`config.mk`:
```
export PLATFORM = ihp-sg13g2
export DESIGN_NAME = inst_fetcher
export DESIGN_NICKNAME = d
export VERILOG_FILES = /design/src/rtl/inst_fetcher_pkg.sv /design/src/rtl/inst_queue.sv /design/src/rtl/inst_fetcher.sv
export SDC_FILE = /design/constraint.sdc
export NUM_CORES = 1
export LEC_CHECK = 0
export ABC_CLOCK_PERIOD_IN_PS = 5030
export BUFFER_PORTS_ARGS = -buffer_cell sg13g2_buf_2
export CORE_ASPECT_RATIO = 1.4
export CORE_MARGIN = 18
export CORE_UTILIZATION = 60
export CTS_CLUSTER_SIZE = 6
export DETAILED_ROUTE_END_ITERATION = 6
export PLACE_DENSITY = 0.83
export SETUP_SLACK_MARGIN = 0.02
export SLEW_MARGIN = 20
export SYNTH_ARGS = -nofsm -noshare
export SYNTH_HDL_FRONTEND = slang
export SYNTH_HIERARCHICAL = 1
export SYNTH_SLANG_ARGS = --single-unit
```
`constraint.sdc`:
```
create_clock -name clk -period 5.03 [get_ports clk]
set_input_delay 0.503 -clock clk [delete_from_list [all_inputs] [get_ports clk]]
set_output_delay 0.503 -clock clk [all_outputs]
set_load 0.03 [all_outputs]
```
`src/rtl/inst_fetcher_pkg.sv`:
```
// Shared types for the instruction fetcher: word/address/byte types,
// fetch FSM encodings and the queued {pc, inst} entry.
package inst_fetcher_pkg;

    typedef logic [31:0] INS_TYPE;
    typedef logic [31:0] ADDR_TYPE;
    typedef logic [7:0]  BYTE_TYPE;

    localparam INS_TYPE ZERO_WORD = 32'h0;
    localparam logic    TRUE      = 1'b1;
    localparam logic    FALSE     = 1'b0;

    typedef enum logic {
        ISSUE = 1'b0,
        DRAIN = 1'b1
    } FETCH_STATE_TYPE;

    typedef struct packed {
        ADDR_TYPE pc;
        INS_TYPE  inst;
    } fetch_entry_t;

endpackage

```
`src/rtl/inst_queue.sv`:
```
// Circular FIFO of fetched {pc, inst} entries; clear wins over push and pop.
module inst_queue
    import inst_fetcher_pkg::*;
#(
    parameter int QUEUE_DEPTH = 4
) (
    input  logic                         clk,
    input  logic                         rst_n,
    input  logic                         en,
    input  logic                         clear,
    input  logic                         push,
    input  fetch_entry_t                 push_data,
    input  logic                         pop,
    output logic                         full,
    output logic                         empty,
    output logic [$clog2(QUEUE_DEPTH):0] count,
    output fetch_entry_t                 head
);

    localparam int PTR_W = $clog2(QUEUE_DEPTH);
    localparam logic [PTR_W-1:0] PTR_ONE   = PTR_W'(1);
    localparam logic [PTR_W:0]   CNT_ONE   = (PTR_W + 1)'(1);
    localparam logic [PTR_W:0]   DEPTH_CNT = (PTR_W + 1)'(QUEUE_DEPTH);

    fetch_entry_t     entries [QUEUE_DEPTH];
    logic [PTR_W-1:0] head_ptr;
    logic [PTR_W-1:0] tail_ptr;
    logic             do_push;
    logic             do_pop;

    assign full    = (count == DEPTH_CNT);
    assign empty   = (count == '0);
    assign do_pop  = pop && !empty;
    assign do_push = push && (!full || do_pop);
    assign head    = entries[head_ptr];

    always_ff @(posedge clk or negedge rst_n) begin
        if (!rst_n) begin
            head_ptr <= '0;
            tail_ptr <= '0;
            count    <= '0;
        end else if (en) begin
            if (clear) begin
                head_ptr <= '0;
                tail_ptr <= '0;
                count    <= '0;
            end else begin
                if (do_push) tail_ptr <= tail_ptr + PTR_ONE;
                if (do_pop)  head_ptr <= head_ptr + PTR_ONE;
                case ({do_push, do_pop})
                    2'b10:   count <= count + CNT_ONE;
                    2'b01:   count <= count - CNT_ONE;
                    default: count <= count;
                endcase
            end
        end
    end

    // Entry storage is data only; occupancy is tracked by the pointers above.
    always_ff @(posedge clk) begin
        if (en && do_push && !clear) entries[tail_ptr] <= push_data;
    end

endmodule

```
`src/rtl/inst_fetcher.sv`:
```
// Byte-wise instruction fetcher: issues four byte reads per instruction,
// assembles little-endian words and queues them with their PC for decode.
module inst_fetcher
    import inst_fetcher_pkg::*;
#(
    parameter int       QUEUE_DEPTH = 4,
    parameter ADDR_TYPE RESET_PC    = 32'h0
) (
    input  logic     clk,
    input  logic     rst_n,
    input  logic     rdy,
    output logic     mem_rd_en,
    output ADDR_TYPE mem_addr,
    input  logic     mem_stall,
    input  logic     mem_din_valid,
    input  BYTE_TYPE mem_din,
    output logic     inst_valid,
    output INS_TYPE  inst,
    output ADDR_TYPE inst_pc,
    input  logic     inst_ready,
    input  logic     flush,
    input  ADDR_TYPE flush_pc
);

    FETCH_STATE_TYPE state, state_next;
    ADDR_TYPE        pc, pc_next;
    logic [2:0]      issue_cnt, issue_cnt_next;
    logic [2:0]      rcv_cnt, rcv_cnt_next;
    logic [2:0]      outstanding, outstanding_next;
    logic [23:0]     asm_buf, asm_buf_next;

    logic            q_push, q_pop, q_clear, q_full, q_empty;
    logic [$clog2(QUEUE_DEPTH):0] q_count_unused;
    fetch_entry_t    q_head, q_push_data;

    logic            issue_ok, accept, resp;

    // A new instruction starts only with a free slot; once started it always completes.
    assign issue_ok  = (state == ISSUE) && (issue_cnt != 3'd4) && ((issue_cnt != 3'd0) || !q_full);
    assign mem_rd_en = rst_n && rdy && !flush && issue_ok;
    assign mem_addr  = rst_n ? (pc + {29'b0, issue_cnt}) : ZERO_WORD;
    assign accept    = mem_rd_en && !mem_stall;
    assign resp      = rdy && mem_din_valid;

    assign inst_valid = !q_empty;
    assign inst       = inst_valid ? q_head.inst : ZERO_WORD;
    assign inst_pc    = inst_valid ? q_head.pc   : ZERO_WORD;
    assign q_pop      = rdy && inst_valid && inst_ready;

    always_comb begin
        state_next       = state;
        pc_next          = pc;
        issue_cnt_next   = issue_cnt;
        rcv_cnt_next     = rcv_cnt;
        asm_buf_next     = asm_buf;
        outstanding_next = outstanding + {2'b0, accept} - {2'b0, resp};
        q_push           = FALSE;
        q_clear          = FALSE;
        q_push_data      = '{pc: pc, inst: {mem_din, asm_buf}};

        if (rdy) begin
            if (accept) issue_cnt_next = issue_cnt + 3'd1;

            if (state == ISSUE && resp) begin
                if (rcv_cnt == 3'd3) begin
                    q_push         = TRUE;
                    pc_next        = pc + 32'd4;
                    issue_cnt_next = 3'd0;
                    rcv_cnt_next   = 3'd0;
                end else begin
                    case (rcv_cnt[1:0])
                        2'd0:    asm_buf_next[7:0]   = mem_din;
                        2'd1:    asm_buf_next[15:8]  = mem_din;
                        default: asm_buf_next[23:16] = mem_din;
                    endcase
                    rcv_cnt_next = rcv_cnt + 3'd1;
                end
            end

            if (state == DRAIN && outstanding_next == 3'd0) state_next = ISSUE;

            // Redirect discards everything; bytes still in flight are dropped in DRAIN.
            if (flush) begin
                q_push         = FALSE;
                q_clear        = TRUE;
                pc_next        = flush_pc;
                issue_cnt_next = 3'd0;
                rcv_cnt_next   = 3'd0;
                state_next     = (outstanding_next != 3'd0) ? DRAIN : ISSUE;
            end
        end
    end

    always_ff @(posedge clk or negedge rst_n) begin
        if (!rst_n) begin
            state       <= ISSUE;
            pc          <= RESET_PC;
            issue_cnt   <= 3'd0;
            rcv_cnt     <= 3'd0;
            outstanding <= 3'd0;
        end else if (rdy) begin
            state       <= state_next;
            pc          <= pc_next;
            issue_cnt   <= issue_cnt_next;
            rcv_cnt     <= rcv_cnt_next;
            outstanding <= outstanding_next;
        end
    end

    always_ff @(posedge clk) begin
        if (rdy) asm_buf <= asm_buf_next;
    end

    inst_queue #(
        .QUEUE_DEPTH(QUEUE_DEPTH)
    ) u_queue (
        .clk       (clk),
        .rst_n     (rst_n),
        .en        (rdy),
        .clear     (q_clear),
        .push      (q_push),
        .push_data (q_push_data),
        .pop       (q_pop),
        .full      (q_full),
        .empty     (q_empty),
        .count     (q_count_unused),
        .head      (q_head)
    );

endmodule

```
==> results.txt, run 1 <==
The starting DRC count in detailed routing was 609. The layout overhead on the synthesized area is 16.6%. Of all nets on the critical path, the largest fanout is 8. Wire segments on Metal4 add up to 2130 um in the final route. Max-cap violations in this run came to 0.

Minimum clock period: 2.81 ns. The required time of the critical path was 5.24 ns. Ranked by instance count, the synthesized netlist is headed by sg13g2_dfrbpq_1 (329), sg13g2_mux2_1 (298), sg13g2_nor2b_1 (72). The count of pins over their slew limit was 0. The final layout contains routed wiring with a total length of 59000 um.

The share of layout cells above drive strength 1 is 12.3%. The largest clock skew in the final design came out at 0.00958 ns. Number of failing hold endpoints at the final stage: 0. Number of global-route vias before repair: 12106.

The logs give 0.546 for the final estimated routing congestion in global placement and 3.02 ns for the critical path arrival. The logs give 4 for the number of synthesis warnings and 24100 um for the wire length on Metal3. Dividing the detail-routed wire length by the instance count gives 32.4 um.

The tools report the number of DRC violations after detailed routing as 0. The run finished with clean final reports. The path class of the tightest hold or removal check is reg2reg. The slew of the pin with the lowest slew margin is 0.940 ns, and the clock transition at the register clock pins on the worst setup and hold paths after CTS is 0.03 ns.

In this run the deepest clock path goes through 3 buffers. The worst-case vdd ir drop came out at 0.0142 V. Once the floorplan was initialized, standard cells occupied 60.8% of the core. The flip-flop and latch count after synthesis works out to 329.

The overall power consumption came out at 7.76 mW. Tap insertion was completed with 0 tapcells. The clock reaches the later pin of the worst-skew pair after 0.34 ns. Clock tree root buffer cell: sg13g2_buf_8. The cell count after synthesis came out at 1308.

The tools report the detailed-routing wirelength on Metal2 as 32700 um. Kind of launch point of the worst setup path: a flop. Global routing consumed, over all layers together, 11.2% of the routing resources.

Summed over all nets, the half-perimeter wirelength after detailed placement is 43200 um. The worst max-slew margin expressed relative to the limit is 62.5%, and the initial antenna violation count is 0. The max-fanout violation count is 0. The top flip-flop cell by instance count after synthesis is sg13g2_dfrbpq_1. The count of input and output buffers is 144, and the post-synthesis cell area is 30800 um^2.

The run gives 0 as the residual antenna-violating net count after detailed routing. Setup repair after global routing left no endpoint under its margin. The tools report the number of detailed-routing iterations run before antenna repair as 4.

The H-tree was split into 3 levels. The highest clock rate was 356 MHz. Across all register-to-register paths, the minimum setup slack is 2.22 ns. The largest net degree at the start of global routing is 9, and the mean area per synthesized cell is 23.5 um^2.

The number of distinct standard cells referenced by the synthesized netlist was 41; the sequential area share after synthesis was 52.4%. The number of diodes was 0. The floorplan die width works out to 227 um. The largest total area in the synthesized netlist belongs to sg13g2_dfrbpq_1.

The most used standard cell by instance count after synthesis was sg13g2_dfrbpq_1. The logs give 1180 nW for the standby leakage power and 0 for the leftover overflow at the end of global routing. The number of clock buffers inserted by TritonCTS is 64, and the via count is 11522.

Measured along the y axis, the die boundary spans 304 um. Gates resized during post-CTS repair numbered 0. The run gives 70 as the number of rows in the core area. Yosys attributes the largest share of cell area to sg13g2_dfrbpq_1 (52%), sg13g2_mux2_1 (18%), sg13g2_mux4_1 (7.9%), sg13g2_buf_16 (3.4%), sg13g2_nor2b_1 (2.1%). Final-report setup violation count: 0. TritonCTS built the clock tree. The run gives 329 as the number of clock sinks.

Dividing the detail-routed via count by the number of cells gives 6.34. The die covers 69100 um^2. After layout, the worst path uses 55.8% of the clock period.

The area of the core came out at 50500 um^2. Setup total negative slack on the finished layout was measured at 0 ns. The type of element capturing the critical path was a flop.

The run gives 1865 as the number of nets in the finished design. The hold buffer count at CTS was 0. For this design the ratio of total power to cell area is 216 nW/um^2. The first global-routing pass estimated 90400 um of wire. Of the post-synthesis cell area, the dominant cell type holds 52.4%. The top-level port count came out at 145.

The post-CTS setup buffer count came out at 0. The critical path is of the reg2reg type.
-- metal layers --
metal	part of all wire (%)	GRT usage, %
Metal4	3.6	0.404
Metal2	55	29.1
Metal5	0.093	0
Metal3	41	16.4
-- stage by stage --
stage               setup WS, ns  util, %  hold WS [ns]  cells  cell area [um^2]
floorplan                   3.03        -         0.266   1586             32800
global placement            2.24     65.5         0.291   1752             33100
detailed placement          2.19     65.5         0.291   1752             33100
CTS                         2.19     71.0         0.298   1818             35900
global route                1.94     71.0         0.311   1818             35900
finish                      2.22     71.0         0.302   1818             35900
-- state kept, by name (all words and copies together) (netlist names) --
register	count
asm_buf	24
issue_cnt	3
outstanding	3
pc	32
rcv_cnt	3
state	1
u_queue/count	3
u_queue/entries	256
u_queue/head_ptr	2
u_queue/tail_ptr	2
-- report_power, final --
part / total [mW] / switching, mW / internal [mW]
clock: 2.56 / 0.821 / 1.73
combinational: 1.22 / 0.495 / 0.722
sequential: 3.98 / 0.175 / 3.81
total: 7.76 / 1.49 / 6.26
-- worst max-delay path, cell delays in order, from the launching register on --
cell and delay, ns:
sg13g2_dfrbpq_1 0.24, sg13g2_nor3_1 0.60, sg13g2_inv_1 0.15, sg13g2_and3_1 0.19, sg13g2_inv_1 0.12, sg13g2_a21oi_2 0.12, sg13g2_nand3b_1 0.17, sg13g2_buf_1 0.29
sg13g2_buf_1 0.31, sg13g2_buf_1 0.27, sg13g2_mux2_1 0.21
-- cells by family after synthesis --
kind of cell / share of synthesized area, %
buf+inv: 6.88
other cells: 0.0472
compound gates: 3.22
mux: 25.9
xor+xnor: 1.94
flops: 52.4
simple gates: 9.62
-- cell type report --
type / count / area (um^2)
clock buffers: 65 / 2750
clock inverters: 1 / 5.44
fillers: 2075 / 14700
inverters: 30 / 163
multi-input cells: 833 / 12500
flip-flops and latches: 329 / 16100
tie cells: 280 / 2030
repair buffers: 280 / 2290
-- layout by cell type (no fill, tap or decap), drive strengths merged --
cell | netlist | routed
dfrbpq | 329 | 329
or4 | 1 | 1
buf | 114 | 345
o21ai | 48 | 48
nand2b | 3 | 3
nor4 | 10 | 10
or3 | 5 | 5
tiehi | 2 | 280
a221oi | 9 | 9
nand3b | 6 | 6
and4 | 7 | 7
a22oi | 16 | 16
a21o | 5 | 5
mux2 | 304 | 304
mux4 | 64 | 64
nand2 | 45 | 45
or2 | 9 | 9
a21oi | 20 | 20
nor2 | 68 | 68
nand3 | 32 | 32
nand4 | 27 | 27
inv | 30 | 31
and3 | 7 | 7
nor2b | 72 | 72
and2 | 15 | 15
nor3 | 19 | 19
xnor2 | 22 | 22
xor2 | 19 | 19
-- worst paths after layout --
kind                                        from                endpoint  depth (start not counted)
worst max-delay path            u_queue/count[0]  u_queue/entries[0][59]                         10
worst min-delay path                  rcv_cnt[2]              rcv_cnt[2]                          1
worst max register to register  u_queue/count[0]  u_queue/entries[0][59]                         10
worst min register to register        rcv_cnt[2]              rcv_cnt[2]                          1
max in group asynchronous                  rst_n                   pc[6]                          5
min in group asynchronous                  rst_n                  pc[15]                          1
Power figures use the tool's default switching activity.
==> run 2: changes to the inputs <==
--- a/config.mk
+++ b/config.mk
@@ -5,7 +5,7 @@
 export SDC_FILE = /design/constraint.sdc
 export NUM_CORES = 1
 export LEC_CHECK = 0
-export ABC_CLOCK_PERIOD_IN_PS = 5030
+export ABC_CLOCK_PERIOD_IN_PS = 2800
 export BUFFER_PORTS_ARGS = -buffer_cell sg13g2_buf_2
 export CORE_ASPECT_RATIO = 1.4
 export CORE_MARGIN = 18
==> constraint.sdc (replaced) <==
create_clock -name clk -period 2.8 [get_ports clk]
set_input_delay 0.28 -clock clk [delete_from_list [all_inputs] [get_ports clk]]
set_output_delay 0.28 -clock clk [all_outputs]
set_load 0.03 [all_outputs]
==> run 2 against run 1 <==
Against the previous run: worst setup slack worse by 2.0 ns; global-route usage down 0.26 points; critical endpoint is now mem_addr[27]; total power up 80%; hold slack worse by 0.16 ns; highest routed layer unchanged; die area unchanged.
==> results.txt, run 2 (synthesis results as in run 1) <==
The flow ran to the end, and the final reports show no timing, DRC or antenna violations. The H-tree generated during clock tree synthesis spans 3 levels. The largest registers in the layout are u_queue/entries: 256 flops, pc: 32 flops, asm_buf: 24 flops.

After layout, the design draws a total of 13.9 mW. The area of the die is 69100 um^2. For this configuration, the core starts out at a cell density of 60.8%. The run gives 71.2% as the end-of-flow core utilization. Most common library cell in the layout ignoring fill and taps: sg13g2_dfrbpq_1.

The clock passes through at most 3 buffers. Setup violations remaining at the end of the flow were counted as 0. TritonCTS built the clock tree. The number of antenna diodes in the final layout is 0.

Summed over all cells, the static leakage comes to 1180 nW. The insertion delay of the later-clocked pin in the worst-skew pair was 0.33 ns. The share of layout cells above drive strength 1 works out to 12.8%. Dividing the detail-routed wire length by the instance count gives 31.7 um. Summed over all layers, the routed wires come to 58000 um.

The first TritonRoute pass finished after 5 iterations. The logs give 88100 um for the global-route wire length before repair and 0 for the leftover overflow at the end of global routing. The required time of the critical path was 2.52 ns. In this run the worst path has a maximum fanout of 8. The analysis attributes to net switching a power of 2.67 mW. Die height: 304 um. The detailed router finished its first iteration with 665 violations. In this run the tightest slew margin relative to its limit is 77.5%.

Register with the most flip-flops: u_queue/entries. Timing would allow up to 383 MHz. The number of rows in the core area was 70; the portion of total power attributed to sequential cells was 51.3%. Setup repair after global routing left no endpoint under its margin.

The max-fanout violation count is 0, and the initial antenna violation count is 0. The routed layout has 11536 vias. After clock tree synthesis, the clock-pin slew on the worst setup and hold paths is 0.02 ns. The path class of the lowest-slack min-delay path is in2reg.

The wire length on Metal3 is 23700 um, and the top-level port count is 145. The tree is rooted in a sg13g2_buf_8. At the pin with the least slew margin, the transition time is 0.565 ns.

In this run switching power makes up 19.2% of total power. The worst setup path is of the reg2out kind. The count of pins over their slew limit is 0.

The type of element capturing the critical path is an output port. Summed over all nets, the half-perimeter wirelength after detailed placement is 43600 um. The final layout contains 1876 nets. For the post-CTS setup buffer count, the log shows 0.

Max-cap violations in this run came to 0. Internal power comes to 11.3 mW. Dividing total power by cell area gives a power density of 387 nW/um^2. For the hold buffer count at CTS, the log shows 0. The count of input and output buffers is 144, and the number of clock buffers inserted by TritonCTS is 64. Counting the fill cells in the layout gives 2047.

VDD sags by at most 0.00848 V. The top cell types in the final layout, fill and taps aside, are sg13g2_dfrbpq_1 (329), sg13g2_mux2_1 (298), sg13g2_tiehi (280), sg13g2_buf_2 (152), sg13g2_buf_1 (136). The minimum clock period was 2.61 ns. The run gives 50500 um^2 as the area of the core. After detailed routing, the wire length on Metal2 is 31700 um. The proportion of power drawn by combinational gates came out at 15.7%. The clock network is responsible for 32.9% of the overall power. The run gives 0 as the number of failing hold endpoints at the final stage. The flow inserted 0 tap cells. The combined global-route utilization of all metal layers was 10.9%.

The tools report the kind of launch point of the worst setup path as a flop. After detailed routing, the number of remaining DRC violations is 0. In the detailed route, the total length drawn on Metal4 is 2530 um. The aggregate negative setup slack is 0 ns, and the number of flip-flops under the largest register name is 256.

Dividing the detail-routed via count by the number of cells gives 6.31. The floorplan die width came out at 227 um. The number of global-route vias before repair is 12102, and the layout overhead on the synthesized area is 17.0%. Across the routed clock network, the largest skew measured is 0.0107 ns. The logs give 0 for the count of cells resized by post-cts repair and 2.33 ns for the critical path arrival.

Of the available clock period, the critical path in the final layout requires 93.3%. The logs give 9 for the largest net degree at the start of global routing and 329 for the number of clock sinks. Routability-driven placement finished with a final weighted congestion of 0.535.

The residual antenna-violating net count after detailed routing came out at 0.
-- run 2: cell count changes in the layout (fill, tap and decap cells not counted) --
cell / delta
sg13g2_buf_2: +8
sg13g2_buf_4: +3
-- run 2: metal layers --
metal   vias up  GRT usage [%]  part of all wire, %
Metal4        2          0.516                  4.4
Metal5        -              0               0.0034
Metal2     5395           28.1                   55
Metal1     5777              -                    -
Metal3      362           16.1                   41
-- run 2: final cells by class --
cell class                      instances  area (um^2)  share of cell area, %
Clock inverter                          1         5.44                 0.0151
Sequential cell                       329        16100                   44.8
Clock buffer                           65         2750                   7.65
Inverter                               30          163                  0.454
Tie cell                              280         2030                   5.65
Timing Repair Buffer                  291         2410                   6.70
Multi-Input combinational cell        833        12500                   34.8
-- run 2: worst paths after layout --
check / startpoint / endpoint / slack (ns) / cells after the start
setup / recovery: pc[1] / mem_addr[27] / 0.19 / 7
hold / removal: flush_pc[19] / pc[19] / 0.14 / 3
setup reg to reg: rcv_cnt[0] / u_queue/entries[0][47] / 0.65 / 9
hold reg to reg: rcv_cnt[2] / rcv_cnt[2] / 0.29 / 1
max in group asynchronous: rst_n / rcv_cnt[0] / 1.52 / 5
min in group asynchronous: rst_n / pc[14] / 0.22 / 1
-- run 2: power groups by stage --
| stage | logic [mW] | registers (mW) | clock network [mW] |
|---|---|---|---|
| 2_1_floorplan | 1.89 | 7.06 | 0 |
| 3_3_place_gp | 2.14 | 7.17 | 0 |
| 3_5_place_dp | 2.17 | 7.19 | 0 |
| 4_1_cts | 2.18 | 7.14 | 4.60 |
| 5_1_grt | 2.30 | 7.19 | 4.77 |
| 6_report | 2.19 | 7.15 | 4.59 |
-- run 2: through the flow --
| step | area [um^2] | hold WS [ns] | worst slack, ns | std cells |
|---|---|---|---|---|
| finish | 36000 | 0.137 | 0.188 | 1829 |
| global route | 36000 | 0.0994 | 0.0374 | 1829 |
| CTS | 36000 | 0.108 | 0.210 | 1829 |
| detailed placement | 33200 | 0.282 | 0.569 | 1763 |
| global placement | 33200 | 0.276 | 0.600 | 1763 |
| floorplan | 32800 | 0.266 | 1.03 | 1586 |
-- run 2: critical path: stages (launching register included) --
cell	delay (ns)
sg13g2_dfrbpq_1	0.28
sg13g2_a22oi_1	0.15
sg13g2_o21ai_1	0.43
sg13g2_nand2_1	0.44
sg13g2_buf_1	0.22
sg13g2_nor3_1	0.17
sg13g2_mux2_1	0.21
sg13g2_buf_2	0.12
==> run 3: changes to the inputs <==
--- a/config.mk
+++ b/config.mk
@@ -5,14 +5,14 @@
 export SDC_FILE = /design/constraint.sdc
 export NUM_CORES = 1
 export LEC_CHECK = 0
-export ABC_CLOCK_PERIOD_IN_PS = 2800
-export BUFFER_PORTS_ARGS = -buffer_cell sg13g2_buf_2
+export ABC_CLOCK_PERIOD_IN_PS = 3100
 export CORE_ASPECT_RATIO = 1.4
 export CORE_MARGIN = 18
 export CORE_UTILIZATION = 60
 export CTS_CLUSTER_SIZE = 6
 export DETAILED_ROUTE_END_ITERATION = 6
-export PLACE_DENSITY = 0.83
+export DONT_BUFFER_PORTS = 1
+export PLACE_DENSITY = 0.79
 export SETUP_SLACK_MARGIN = 0.02
 export SLEW_MARGIN = 20
 export SYNTH_ARGS = -nofsm -noshare
==> constraint.sdc (replaced) <==
create_clock -name clk -period 3.1 [get_ports clk]
set_input_delay 0.31 -clock clk [delete_from_list [all_inputs] [get_ports clk]]
set_output_delay 0.31 -clock clk [all_outputs]
set_load 0.03 [all_outputs]
==> run 3 against run 2 <==
Against the previous run: worst setup slack better by 0.26 ns; non-clock buffer count down 167; final area down 4.2%; register-to-register slack about the same; count of clock-buffer cells in the layout unchanged; clock skew down 0.0021 ns; sequential share of layout area up 1.9 points; global-route usage down 0.27 points; routed wire length down 3.4%; combinational power down 14%; sequential power down 9.8%; total power down 10%; critical endpoint is now mem_addr[28]; largest cell class unchanged; highest routed layer unchanged.
==> results.txt, run 3 (synthesis results as in run 1) <==
The minimum clock period works out to 2.65 ns. The logs give 60.8% for the starting density of the core and 3 for the maximum level of the CTS H-tree. The post-route non-filler standard cell count came out at 1662.

In the final layout, the registers with the most flip-flops are u_queue/entries: 256 flops, pc: 32 flops, asm_buf: 24 flops. The initialized floorplan defines 70 standard-cell rows. The tools report the insertion delay of the later-clocked pin in the worst-skew pair as 0.34 ns. The category of the most critical setup path is reg2out.

Max-cap violations in this run came to 0. During placement, the flow inserted port buffers numbering 0. Max-fanout violation count: 0. TritonCTS built the clock tree.

Clock-pin slew was measured on the worst setup and hold paths at 0.02 ns. The biggest cell delay along the critical path works out to 0.47 ns. Overall power consumption after layout is estimated at 12.5 mW. The floorplan die width was 227 um.

VDD sags by at most 0.00542 V. The tools report the post-route cell area as 34500 um^2. The HPWL after detailed placement is 41800 um. Setup repair after global routing left no endpoint under its margin. From bottom edge to top edge, the die measures 304 um. The required time of the critical path came out at 2.79 ns. The run finished with clean final reports.

Residual antenna-violating net count after detailed routing: 0. Timing would allow up to 377 MHz. After the first detailed-routing iteration, the DRC count stood at 650. The path class of the lowest-slack min-delay path is in2reg. Gates resized during post-CTS repair numbered 0. The first global-routing pass estimated 85000 um of wire. In this run the deepest clock path goes through 3 buffers. Share of layout cells above drive strength 1: 5.05%.

Critical path's slowest cell: sg13g2_a221oi_1. The worst hold margin was 0.0617 ns. Kind of launch point of the worst setup path: a flop. Grouping stages by cell kind, the critical path spends the most delay in compound AO/OA/AOI/OAI gates. After detailed routing, the number of vias per cell comes to 6.47. The clock drives 329 sinks.

The run gives 1240 nW as the standby leakage power. The worst setup path is captured at an output port. Most common library cell in the layout ignoring fill and taps: sg13g2_dfrbpq_1. The clock tree root buffer cell was sg13g2_buf_8.

In the layout the commonest cells are sg13g2_dfrbpq_1 (329), sg13g2_mux2_1 (298), sg13g2_tiehi (280), sg13g2_buf_1 (119), sg13g2_nor2b_1 (72). Across the routed clock network, the largest skew measured is 0.00860 ns. The area of the die is 69100 um^2, and the combined global-route utilization of all metal layers is 10.6%. The number of buffers and inverters on the critical path was 1; the largest net degree at the start of global routing was 60. The logs give 0 for the count of pins over their slew limit and 64.4% for the worst max-slew margin expressed relative to the limit. In this run the standard cell core region covers 50500 um^2.

The congestion estimate from routability-driven global placement came to 0.547. The via count is 10760. The run gives 145 as the top-level port count. The aggregate negative setup slack was 0 ns; the number of flip-flops under the largest register name was 256. Dividing the detail-routed wire length by the instance count gives 33.7 um. The design received a total of 0 well taps at floorplan. The cell total after placement was 1596; the post-CTS setup buffer count was 0. The final-report setup violation count was 0. The first detailed-routing pass took 5 iterations. After detailed routing, the number of remaining DRC violations is 0. Wires add up to 56000 um.

The number of clock buffers added by TritonCTS is 64. The share of the clock period used by the worst path after layout is 85.6%, and the critical path arrival is 2.34 ns. After detailed placement, the total cell area comes to 31700 um^2. The signal on the critical path passes through a22oi_1 > o21ai_1 > nand2_1 > buf_1 > or3_1 > a221oi_1. At the pin with the least slew margin, the transition time is 0.893 ns. Buffers inserted to repair hold after CTS numbered 0.

Number of diodes: 0. The number of failing hold endpoints at the final stage was 0; the final-layout fill cell count was 2161. The number of nets in the finished design was 1709; the highest fanout seen on the critical path was 8. The leftover overflow at the end of global routing is 0, and the number of global-route vias before repair is 11270. Power density normalized to cell area: 361 nW/um^2.

Compared with the post-synthesis result, the final layout area differs by 12.1%. The initial antenna violation count was 0. The register with the most flip-flops in the final layout is u_queue/entries.
run 3: worst register-to-register path, stage by stage, from the launching register on:
cell and delay [ns]:
sg13g2_dfrbpq_1 0.23, sg13g2_nand3b_1 0.23, sg13g2_or2_1 0.23, sg13g2_nor2_1 0.27, sg13g2_nand2_1 0.12, sg13g2_a21oi_2 0.14, sg13g2_nand3_1 0.40, sg13g2_buf_1 0.31
sg13g2_buf_1 0.22, sg13g2_mux2_1 0.17
run 3: final cells by class:
| cell class | count | area [um^2] | share of cell area [%] |
|---|---|---|---|
| sequential | 329 | 16100 | 46.7 |
| multi-input combinational | 833 | 12500 | 36.3 |
| clock buffer | 65 | 2750 | 7.98 |
| tie | 280 | 2030 | 5.89 |
| timing repair buffer | 124 | 909 | 2.64 |
| inverter | 30 | 163 | 0.473 |
| clock inverter | 1 | 5.44 | 0.0158 |
run 3: layer usage:
metal   global-route usage, %  wire [um]
Metal3                   15.7      23400
Metal2                   28.0      31100
Metal4                 0.0186       1510
Metal5                      0         60
run 3: report_power, final:
group	internal (mW)	switching, mW
logic	1.13	0.753
registers	6.18	0.273
clock network	2.81	1.32
total	10.1	2.35
run 3: worst paths after layout:
kind,end,startpoint,cells after the start,slack (ns)
min in group asynchronous,pc[27],rst_n,0,0.09
setup / recovery,mem_addr[28],pc[1],6,0.45
hold reg to reg,rcv_cnt[2],rcv_cnt[2],1,0.29
max in group asynchronous,pc[6],rst_n,0,2.96
setup reg to reg,u_queue/entries[1][37],rcv_cnt[0],9,0.66
hold / removal,state,rdy,1,0.06
run 3: per-stage QoR:
step                      worst slack, ns  util [%]
final                               0.447      68.2
after detailed placement            0.687      62.8
after CTS                           0.449      68.2
after global routing                0.266      68.2
after floorplan                      1.30         -
after global placement              0.846      62.8
